### src/rtl/bcd_code_converter_if.sv
// Signal bundle for the BCD code converter: one BCD digit plus mode in,
// converted 4-bit code and non-BCD flag out.
interface bcd_code_converter_if;
  logic       d;
  logic       c;
  logic       b;
  logic       a;
  logic [1:0] mode;
  logic       out4;
  logic       out3;
  logic       out2;
  logic       out1;
  logic       err;

  modport master (
    output d, c, b, a, mode,
    input  out4, out3, out2, out1, err
  );

  modport slave (
    input  d, c, b, a, mode,
    output out4, out3, out2, out1, err
  );
endinterface

### src/rtl/bcd_code_converter.sv
// Registered BCD digit converter: Excess-3, 2421, Gray or 5421 selected by mode,
// with a flag for non-BCD inputs. One clock of latency.
module bcd_code_converter #(
  parameter logic [3:0] INVALID_CODE = 4'b0000
) (
  input  logic                  clk,
  input  logic                  rst,
  bcd_code_converter_if.slave   bus
);

  logic [3:0] n;
  logic [3:0] code_d;
  logic [3:0] code_q;
  logic       err_d;
  logic       err_q;

  assign n = {bus.d, bus.c, bus.b, bus.a};

  always_comb begin
    code_d = INVALID_CODE;
    err_d  = 1'b1;
    if (n <= 4'd9) begin
      err_d = 1'b0;
      unique case (bus.mode)
        2'b00: code_d = n + 4'd3;
        // 2421 and 5421 keep 0..4 unchanged; upper half is offset by 6 or 3
        2'b01: code_d = (n < 4'd5) ? n : n + 4'd6;
        2'b10: code_d = n ^ (n >> 1);
        2'b11: code_d = (n < 4'd5) ? n : n + 4'd3;
        default: code_d = INVALID_CODE;
      endcase
    end
  end

  always_ff @(posedge clk) begin
    if (rst) begin
      code_q <= 4'b0000;
      err_q  <= 1'b0;
    end else begin
      code_q <= code_d;
      err_q  <= err_d;
    end
  end

  assign bus.out4 = code_q[3];
  assign bus.out3 = code_q[2];
  assign bus.out2 = code_q[1];
  assign bus.out1 = code_q[0];
  assign bus.err  = err_q;

endmodule

### src/flat_wrapper.sv
// flat-port wrapper written by rule: the top's interface ports become plain ports
module bcd_code_converter_flat 
#(
  parameter logic [3:0] INVALID_CODE = 4'b0000
)
  (clk, rst, bus_d, bus_c, bus_b, bus_a, bus_mode, bus_out4, bus_out3, bus_out2, bus_out1, bus_err);
  bcd_code_converter_if bus_i ();
  input  logic clk;
  input  logic rst;
  input wire logic [$bits(bus_i.d)-1:0] bus_d;
  input wire logic [$bits(bus_i.c)-1:0] bus_c;
  input wire logic [$bits(bus_i.b)-1:0] bus_b;
  input wire logic [$bits(bus_i.a)-1:0] bus_a;
  input wire logic [$bits(bus_i.mode)-1:0] bus_mode;
  output wire logic [$bits(bus_i.out4)-1:0] bus_out4;
  output wire logic [$bits(bus_i.out3)-1:0] bus_out3;
  output wire logic [$bits(bus_i.out2)-1:0] bus_out2;
  output wire logic [$bits(bus_i.out1)-1:0] bus_out1;
  output wire logic [$bits(bus_i.err)-1:0] bus_err;
  assign bus_i.d = bus_d;
  assign bus_i.c = bus_c;
  assign bus_i.b = bus_b;
  assign bus_i.a = bus_a;
  assign bus_i.mode = bus_mode;
  assign bus_out4 = bus_i.out4;
  assign bus_out3 = bus_i.out3;
  assign bus_out2 = bus_i.out2;
  assign bus_out1 = bus_i.out1;
  assign bus_err = bus_i.err;
  bcd_code_converter #(.INVALID_CODE(INVALID_CODE)) u_core (.clk(clk), .rst(rst), .bus(bus_i));
endmodule
### config.mk
export PLATFORM = ihp-sg13g2
export DESIGN_NAME = bcd_code_converter_flat
export DESIGN_NICKNAME = d
export VERILOG_FILES = /design/src/rtl/bcd_code_converter_if.sv /design/src/rtl/bcd_code_converter.sv /design/src/flat_wrapper.sv
export SDC_FILE = /design/constraint.sdc
export NUM_CORES = 1
export LEC_CHECK = 0
export BUFFER_PORTS_ARGS = -buffer_cell sg13g2_buf_2
export CORE_AREA = 20 20 83 86
export CTS_CLUSTER_DIAMETER = 120
export CTS_CLUSTER_SIZE = 6
export DETAILED_ROUTE_END_ITERATION = 10
export DIE_AREA = 0 0 103 106
export GPL_TIMING_DRIVEN = 0
export PLACE_DENSITY_LB_ADDON = 0.2
export SYNTH_ARGS = -nofsm -noshare
export SYNTH_HDL_FRONTEND = slang
export SYNTH_SLANG_ARGS = --single-unit
### constraint.sdc
create_clock -name clk -period 0.8 [get_ports clk]
set_clock_uncertainty 0.1 [all_clocks]
set_input_delay 0.08 -clock clk [delete_from_list [all_inputs] [get_ports clk]]
set_output_delay 0.08 -clock clk [all_outputs]
set_load 0.01 [all_outputs]
==> impl_results.md, run 1 <==
* Data required, critical path at 0.72 ns
* CTS H-tree depth at 1
* Placed insts at 70
* First-pass GRT wire length at about 2500 um
* WL/cell at 19.8 um
* Leakage at 179 nW
* Core Area at around 0.0038 mm2
* Top Metal Used: Metal4
* Setup CP Type: input port to flop
* Pint at 501 uW
* Clock Power Share at 0.221
* Outcome: finished, final reports clean
* Die area at 0.0109 mm2
* Metal4 routed WL at approximately 5 um
* Crit end category: flop
* Slew HR at 0.939
* Initial antenna violation count at 0
* Pin slew with the least headroom to its limit at 0.153 ns
* Worst Path Arrival at slightly below 0.7 ns
* Critical Path Source: bus_mode[1]
* #FFs+latches synth at 5
* Metal3 routed wirelength at 779 um
* Worst vdd ir at 0.000676 V
* Total global routing track utilization at 0.0208
* Endpoints failing setup at 0
* Post-synth cell types at 19
* Fillers at 277
* Routed Antenna Nets at 0
* Final critical-path required period at 0.766 ns
* Final wirelength at 1530 um
* Layout Nets at 86
* Residual DRC at 0
* Synth Cell Area at 709 um2
* Max Slew Vio Count at 0
* Final hold vios at 0
* Final core utilization at 0.253
* Die span in y at between 100 and 150 um
* Yosys top cell by area: dfrbpq_1
* Total clock sinks at 5
* Share of cells above drive strength 1 at 0.247
* Critical Path Fanout Max at 8
* I/O pin total at 13
* Die width at 103 um
* Synth Warn # at 1
* Power Dens Cells at approximately 660 mW/mm2
* Area growth syn-to-layout at 34.5%
* CTS buffer count at 3
* Row count at 16
* Vias in the first global route at 475
* DR iter-0 viols at 30
* Sequential area share after synthesis at 0.345
* DR vias/cell at roughly 5.4
* Clock transition at path regs at 0.04 ns
* Metal2 wire length at 743 um
* Most instantiated cells after synthesis: 7 x o21ai_1, 6 x nor2_1, 5 x dfrbpq_1
* Final setup TNS at 0 ns
* Root Buffer Master: buf_2
* Initial core utilization at 0.188
* Seq pwr share at 0.569
* Area contributors post-synth: dfrbpq_1 35%, o21ai_1 9.0%, buf_16 6.4%
* Count of max-cap constraint violations at 0
* Critical Path Sink: u_core.code_q[2]
* GP Congestion at 0.504
* Sw frac at 0.203
* Maximum clock rate at 1310 MHz
* Vias at around 420
* Top FF cell, synth: dfrbpq_1
* Post-Syn Instances at 51
* Crit start category: input port
* Yosys top cell area share at 0.345
* Combinational power share at 0.210
* Hold crit path type: input port to flop
* Port Buffers at 10
* Max-fanout violation count at 0
* Non-Filler Instances at 77
* Largest net degree at the start of global routing at 9
* Avg Cell Area, Syn at approximately 14 um2
* Fin crit share at 0.957
* RSZ-0062 raised after global routing: false
* Diodes inserted at 0
* TritonRoute pass-1 iters at 3
* Post-DP HPWL at 1210 um
* Switching power total at ~130 uW
* Top-count cell post-synth: o21ai_1
* Taps Inserted at 0
* GRT overflow at 0
* CTS tree: done
* Max clock buf depth at 2
==> power groups by stage <==
stage | combinational [mW] | sequential [mW] | clock [mW]
2_1_floorplan | 0.0702 | 0.365 | 0
3_3_place_gp | 0.117 | 0.361 | 0
3_5_place_dp | 0.120 | 0.361 | 0
4_1_cts | 0.128 | 0.358 | 0.142
5_1_grt | 0.146 | 0.358 | 0.155
6_report | 0.132 | 0.358 | 0.139
==> cell type report <==
type                            instances  area, um2  share of cell area
Tie cell                                5       36.3              0.0380
Inverter                                2       10.9              0.0114
Sequential cell                         5        245               0.257
Timing Repair Buffer                   19        229               0.240
Clock buffer                            3       27.2              0.0285
Buffer                                  2       23.6              0.0247
Clock inverter                          1       5.44             0.00570
Multi-Input combinational cell         40        377               0.395
==> logic make-up (layout without fill, tap and decap cells) <==
logic type | after synthesis | after routing | share of synthesized area
xor+xnor | 1 | 1 | 0.0205
buf+inv | 5 | 27 | 0.113
flops | 5 | 5 | 0.345
compound gates | 16 | 16 | 0.238
simple gates | 23 | 23 | 0.274
other cells | 1 | 5 | 0.0102
==> cell usage in the layout (no fill, tap or decap) <==
master and instances:
buf_2 15, o21ai_1 7, nor2_1 6, dfrbpq_1 5, tiehi 5, a22oi_1 4, nor2b_1 4, buf_1 4
inv_1 3, a221oi_1 3, nor3_1 3, and2_1 3, buf_4 2, a21oi_1 2, nand2b_1 2, nand2_1 2
or2_1 2, xnor2_1 1, nand3_1 1, buf_16 1, dlygate4sd3_1 1, buf_8 1
==> how the worst min path moves through the flow <==
stage                      from                to  cells past startpoint
after detailed placement    rst    u_core.bus.err                      2
after global placement      rst  u_core.code_q[3]                      2
after global routing      bus_b  u_core.code_q[0]                      3
after floorplan             rst    u_core.bus.err                      1
final                     bus_b  u_core.code_q[0]                      3
after CTS                 bus_b  u_core.code_q[0]                      3
==> layer usage <==
metal | vias up | GRT usage
Metal1 | 231 | -
Metal3 | 4 | 0.0362
Metal4 | 0 | 0
Metal2 | 181 | 0.0487
Metal5 | - | 0
==> metrics by stage <==
stage	hold WS (ns)	area [um2]	power (mW)	worst slack [ns]
2_1_floorplan	0.0359	738	0.435	0.0723
3_3_place_gp	0.118	829	0.478	-0.121
3_5_place_dp	0.117	865	0.481	-0.272
4_1_cts	0.0558	938	0.627	0.00336
5_1_grt	0.0526	954	0.659	0.0103
6_report	0.0540	954	0.629	0.0341
==> flip-flops by register name, summed over array words and instances, names as in the netlist <==
name / cells
u_core.bus.err: 1
u_core.code_q: 4
==> worst max-delay path, stage by stage <==
cell and delay, ns:
buf_2 0.07, buf_4 0.09, xnor2_1 0.13, a221oi_1 0.16, o21ai_1 0.08, a21oi_1 0.08
==> timing repair <==
action | in CTS | in global routing
hold endpoints to repair | 2 | 0
setup endpoints to repair | 3 | 3
hold buffers | 1 | 0
pin swaps | 2 | 3
gates resized for setup | 6 | 3
setup buffers | 2 | 1
(Power assumes the default switching activity.)
==> inputs of run 2 (changes only) <==
--- a/config.mk
+++ b/config.mk
@@ -12,7 +12,7 @@
 export DETAILED_ROUTE_END_ITERATION = 10
 export DIE_AREA = 0 0 103 106
 export GPL_TIMING_DRIVEN = 0
-export PLACE_DENSITY_LB_ADDON = 0.2
+export PLACE_DENSITY = 0.45
 export SYNTH_ARGS = -nofsm -noshare
 export SYNTH_HDL_FRONTEND = slang
 export SYNTH_SLANG_ARGS = --single-unit
==> impl_results.md, run 2 (synthesized netlist as in run 1, its figures left out) <==
* Pre-CTS setup slack at -0.285 ns
* Leakage at 175 nW
* Die span in y at between 100 and 150 um
* Critical Path Fanout Max at 8
* Port Buffers at 10
* Max Slew Vio Count at 0
* GP Congestion at 0.501
* RSZ-0062 raised after global routing: false
* TritonRoute pass-1 iters at 4
* Pin slew with the least headroom to its limit at 0.139 ns
* Hold crit path type: input port to flop
* Outcome: finished, final reports clean
* I/O pin total at 13
* Commonest non-fill, non-tap cell in the layout: buf_2
* Routed Antenna Nets at 0
* Die area at roughly 0.011 mm2
* WL/cell at 19.4 um
* Metal4 routed WL at 5 um
* Row count at 16
* Final wirelength at approximately 1600 um
* Slew HR at 0.945
* Crit end category: flop
* Initial core utilization at 0.188
* Max clock buf depth at 2
* Share of cells above drive strength 1 at 0.259
* Vias at 424
* Count of max-cap constraint violations at 0
* Diodes inserted at 0
* CTS H-tree depth at 1
* Setup CP Type: input port to flop
* Critical-path top delay cell: a221oi_1
* Layout Nets at 90
* Finished layout cell area at about 990 um2
* WP depth at 6
* CTS tree: done
* Endpoints failing setup at 0
* DR vias/cell at 5.23
* Critical Path Source: bus_mode[1]
* GR Util Metal2 at 0.0625
* Total clock sinks at 5
* Slowest stage delay, CP at roughly 0.16 ns
* Data required, critical path at 0.72 ns
* Final core utilization at 0.263
* Metal2 wire length at 882 um
* Core Area at 0.00377 mm2
* Placed Area at 865 um2
* Initial antenna violation count at 0
* Final worst slack at 0.0385 ns
* Die width at 103 um
* GRT overflow at 0
* Final hold vios at 0
* Clock transition at path regs at 0.04 ns
* Critical Path Sink: u_core.code_q[2]
* CTS buffer count at 3
* Final critical-path required period at 0.762 ns
* Vias in the first global route at 462
* Metal3 routed wirelength at slightly below 700 um
* Post-DP HPWL at 1230 um
* Busiest grt layer: Metal2
* Crit path cell chain: buf_2, buf_4, xnor2_1, a221oi_1, o21ai_1, a21oi_1
* Fin crit share at 0.952
* Reg with most FFs: u_core.code_q
* DR iter-0 viols at 63
* Maximum clock rate at 1310 MHz
* Power Dens Cells at 641 mW/mm2
* Max-fanout violation count at 0
* Taps Inserted at 0
* Residual DRC at 0
* Final setup TNS at 0 ns
* Largest net degree at the start of global routing at 9
* Max reg flops at 4
* Worst vdd ir at 0.00131 V
* Area growth syn-to-layout at 39.6%
* Worst Path Arrival at 0.68 ns
* Total global routing track utilization at 0.0223
* Root Buffer Master: buf_2
* Most frequent cells in the layout: 16 x buf_2, 7 x o21ai_1, 7 x buf_1
* Critical path's top delay family: compound AO/OA/AOI/OAI gates
* Crit start category: input port
* Grt Metal3 use at 0.0316
* First-pass GRT wire length at 2580 um
* CP bufs+invs at 2
* GR Metal4 Demand/Resource at 0
-- run 2: changes by cell type in the layout (fill, tap and decap cells not counted), sizes merged --
cell  before  now
buf       23   27
-- run 2: final cells by class --
cell class	count	area [um2]
Buffer	2	23.6
Tie cell	5	36.3
Fill cell	288	2780
Clock buffer	3	27.2
Sequential cell	5	245
Clock inverter	1	5.44
Timing Repair Buffer	23	259
Inverter	2	10.9
Multi-Input combinational cell	40	383
-- run 2: report_power, final --
| group | internal (mW) | switching, mW |
|---|---|---|
| clock network | 0.0771 | 0.0605 |
| logic | 0.0717 | 0.0674 |
| registers | 0.356 | 0.00182 |
-- run 2: worst min path at each step --
stage               start               end  cells after the start  slack [ns]
detailed placement    rst  u_core.code_q[3]                      2        0.11
finish              bus_b  u_core.code_q[0]                      3        0.06
global placement      rst  u_core.code_q[3]                      2        0.11
floorplan             rst    u_core.bus.err                      1        0.04
global route          rst  u_core.code_q[2]                      3        0.06
CTS                   rst  u_core.code_q[2]                      3        0.06
-- run 2: metal layers --
layer / vias up / part of all wire
Metal1: 238 / -
Metal2: 184 / 0.56
Metal3: 2 / 0.44
Metal4: 0 / 0.0032
Metal5: - / 0
-- run 2: worst min-delay path, stage by stage --
cell and delay [ns]:
buf_2 0.07, o21ai_1 0.05, a221oi_1 0.07
-- run 2: repair_timing --
action	CTS	global route
pin swaps	3	3
hold endpoints to repair	2	0
hold buffers	1	0
setup buffers	4	3
gates resized for setup	7	4
setup endpoints to repair	3	3
-- run 2: metrics by stage --
stage / hold slack, ns / std cells / power (mW)
floorplan: 0.0359 / 55 / 0.435
global placement: 0.112 / 65 / 0.476
detailed placement: 0.114 / 70 / 0.481
CTS: 0.0574 / 78 / 0.631
global route: 0.0636 / 81 / 0.664
finish: 0.0607 / 81 / 0.635
==> inputs of run 3 (changes only) <==
--- a/config.mk
+++ b/config.mk
@@ -13,6 +13,7 @@
 export DIE_AREA = 0 0 103 106
 export GPL_TIMING_DRIVEN = 0
 export PLACE_DENSITY = 0.45
+export RECOVER_POWER = 100
 export SYNTH_ARGS = -nofsm -noshare
 export SYNTH_HDL_FRONTEND = slang
 export SYNTH_SLANG_ARGS = --single-unit
==> impl_results.md, run 3 (synthesized netlist as in run 1, its figures left out) <==
* Worst Hold Launch: bus_b
* Commonest non-fill, non-tap cell in the layout: buf_1
* Max reg flops at 4
* Total global routing track utilization at 0.0223
* Hold path endpoint: u_core.code_q[0]
* Root Buffer Master: buf_2
* First-pass GRT wire length at 2580 um
* Die area at 0.0109 mm2
* Die span in y at ~110 um
* Max-fanout violation count at 0
* Final critical-path required period at 0.764 ns
* Pre-CTS setup slack at -0.285 ns
* Reg with most FFs: u_core.code_q
* Post-DP HPWL at 1230 um
* Most frequent cells in the layout: 13 x buf_1, 10 x buf_2, 7 x o21ai_1
* Die width at 103 um
* Residual DRC at 0
* Outcome: finished, final reports clean
* Endpoints failing setup at 0
* Hold crit path type: input port to flop
* Routed Antenna Nets at 0
* Diodes inserted at 0
* Power, Total at 630 uW
* Initial core utilization at 0.188
* CTS H-tree depth at 1
* Worst Path Arrival at between 0.6 and 0.7 ns
* Top Metal Used: Metal4
* Worst vdd ir at 0.00128 V
* Setup CP Type: input port to flop
* Crit start category: input port
* Power Dens Cells at 647 mW/mm2
* Max Slew Vio Count at 0
* Final core utilization at 0.258
* Critical-path top delay cell: a221oi_1
* GRT overflow at 0
* DR iter-0 viols at 65
* Fillers at 291
* Maximum clock rate at 1310 MHz
* Final worst slack at 0.0364 ns
* Metal3 routed wirelength at 670 um
* WHS at around 0.06 ns
* DR vias/cell at 5.36
* Leakage at 175 nW
* Critical Path Fanout Max at 8
* Pin slew with the least headroom to its limit at between 0.1 and 0.15 ns
* Layout Nets at 90
* CTS tree: done
* Share of cells above drive strength 1 at 0.173
* Initial antenna violation count at 0
* Crit end category: flop
* Crit path cell chain: buf_1, buf_4, xnor2_1, a221oi_1, o21ai_1, a21oi_1
* Hold path cells at 3
* Clock transition at path regs at roughly 0.04 ns
* Vias in the first global route at between 400 and 500
* GP Congestion at 0.501
* Vias at 434
* Max clock buf depth at 2
* Port Buffers at 10
* Taps Inserted at 0
* I/O pin total at 13
* CTS buffer count at 3
* RSZ-0062 raised after global routing: false
* Metal2 wire length at 879 um
* Slew HR at 0.944
* Final wirelength at 1570 um
* Total clock sinks at 5
* Fin crit share at 0.955
* Data required, critical path at 0.72 ns
* Count of max-cap constraint violations at 0
* Metal4 routed WL at 15 um
* Finished layout cell area at 974 um2
* Final hold vios at 0
* Row count at 16
* Area growth syn-to-layout at 37.3%
* WL/cell at a little under 20 um
* Placed Area at 865 um2
* Largest net degree at the start of global routing at 9
* Slowest stage delay, CP at 0.16 ns
* TritonRoute pass-1 iters at 4
* Core Area at 0.00377 mm2
==> run 3: cell count changes in the layout (fill, tap and decap cells not counted) <==
cell and delta:
a21oi_2 -1, buf_2 -6, a21oi_1 +1, buf_1 +6
==> run 3: how the worst max path moves through the flow <==
stage	cells after the start	end	from	slack (ns)
final	6	u_core.code_q[2]	bus_mode[1]	0.04
after global routing	6	u_core.code_q[2]	bus_mode[1]	0.009
after CTS	6	u_core.code_q[2]	bus_mode[1]	0.009
after detailed placement	7	u_core.code_q[1]	bus_mode[0]	-0.29
after global placement	6	u_core.code_q[1]	bus_mode[0]	-0.11
after floorplan	5	u_core.code_q[2]	bus_mode[0]	0.07
==> run 3: critical path: cells and delay by family <==
family                    cells  cell delay (ns)
AOI/OAI and AO/OA             3             0.32
xor gates and xnor gates      1             0.10
buffers and inverters         2             0.18
==> run 3: layout make-up <==
class	count	area [um2]	area share
inverters	2	10.9	0.0112
plain buffers	2	23.6	0.0242
multi-input cells	40	377	0.387
clock inverters	1	5.44	0.00559
clock buffers	3	27.2	0.0279
flip-flops and latches	5	245	0.251
tie cells	5	36.3	0.0372
repair buffers	23	249	0.255
==> run 3: timing repair <==
action / CTS / global route
endpoints found under the hold margin: 2 / 0
hold buffers: 1 / 0
setup endpoints to repair: 3 / 3
resized for setup: 7 / 4
pin swaps: 3 / 3
setup buffers: 4 / 3
==> run 3: through the flow <==
step	setup TNS (ns)	cells
after global routing	0	81
after global placement	-0.227	65
after CTS	0	78
after floorplan	0	55
final	0	81
after detailed placement	-0.772	70
==> run 3: layer usage <==
layer | vias to the layer above | global-route usage
Metal5 | - | 0
Metal4 | 0 | 0
Metal3 | 7 | 0.0316
Metal2 | 189 | 0.0625
Metal1 | 238 | -
==> run 3: power by group <==
| group | switching, mW | internal [mW] | total [mW] |
|---|---|---|---|
| Clock | 0.0612 | 0.0771 | 0.139 |
| Sequential | 0.00148 | 0.356 | 0.357 |
| Combinational | 0.0666 | 0.0678 | 0.134 |
| Total | 0.129 | 0.501 | 0.630 |
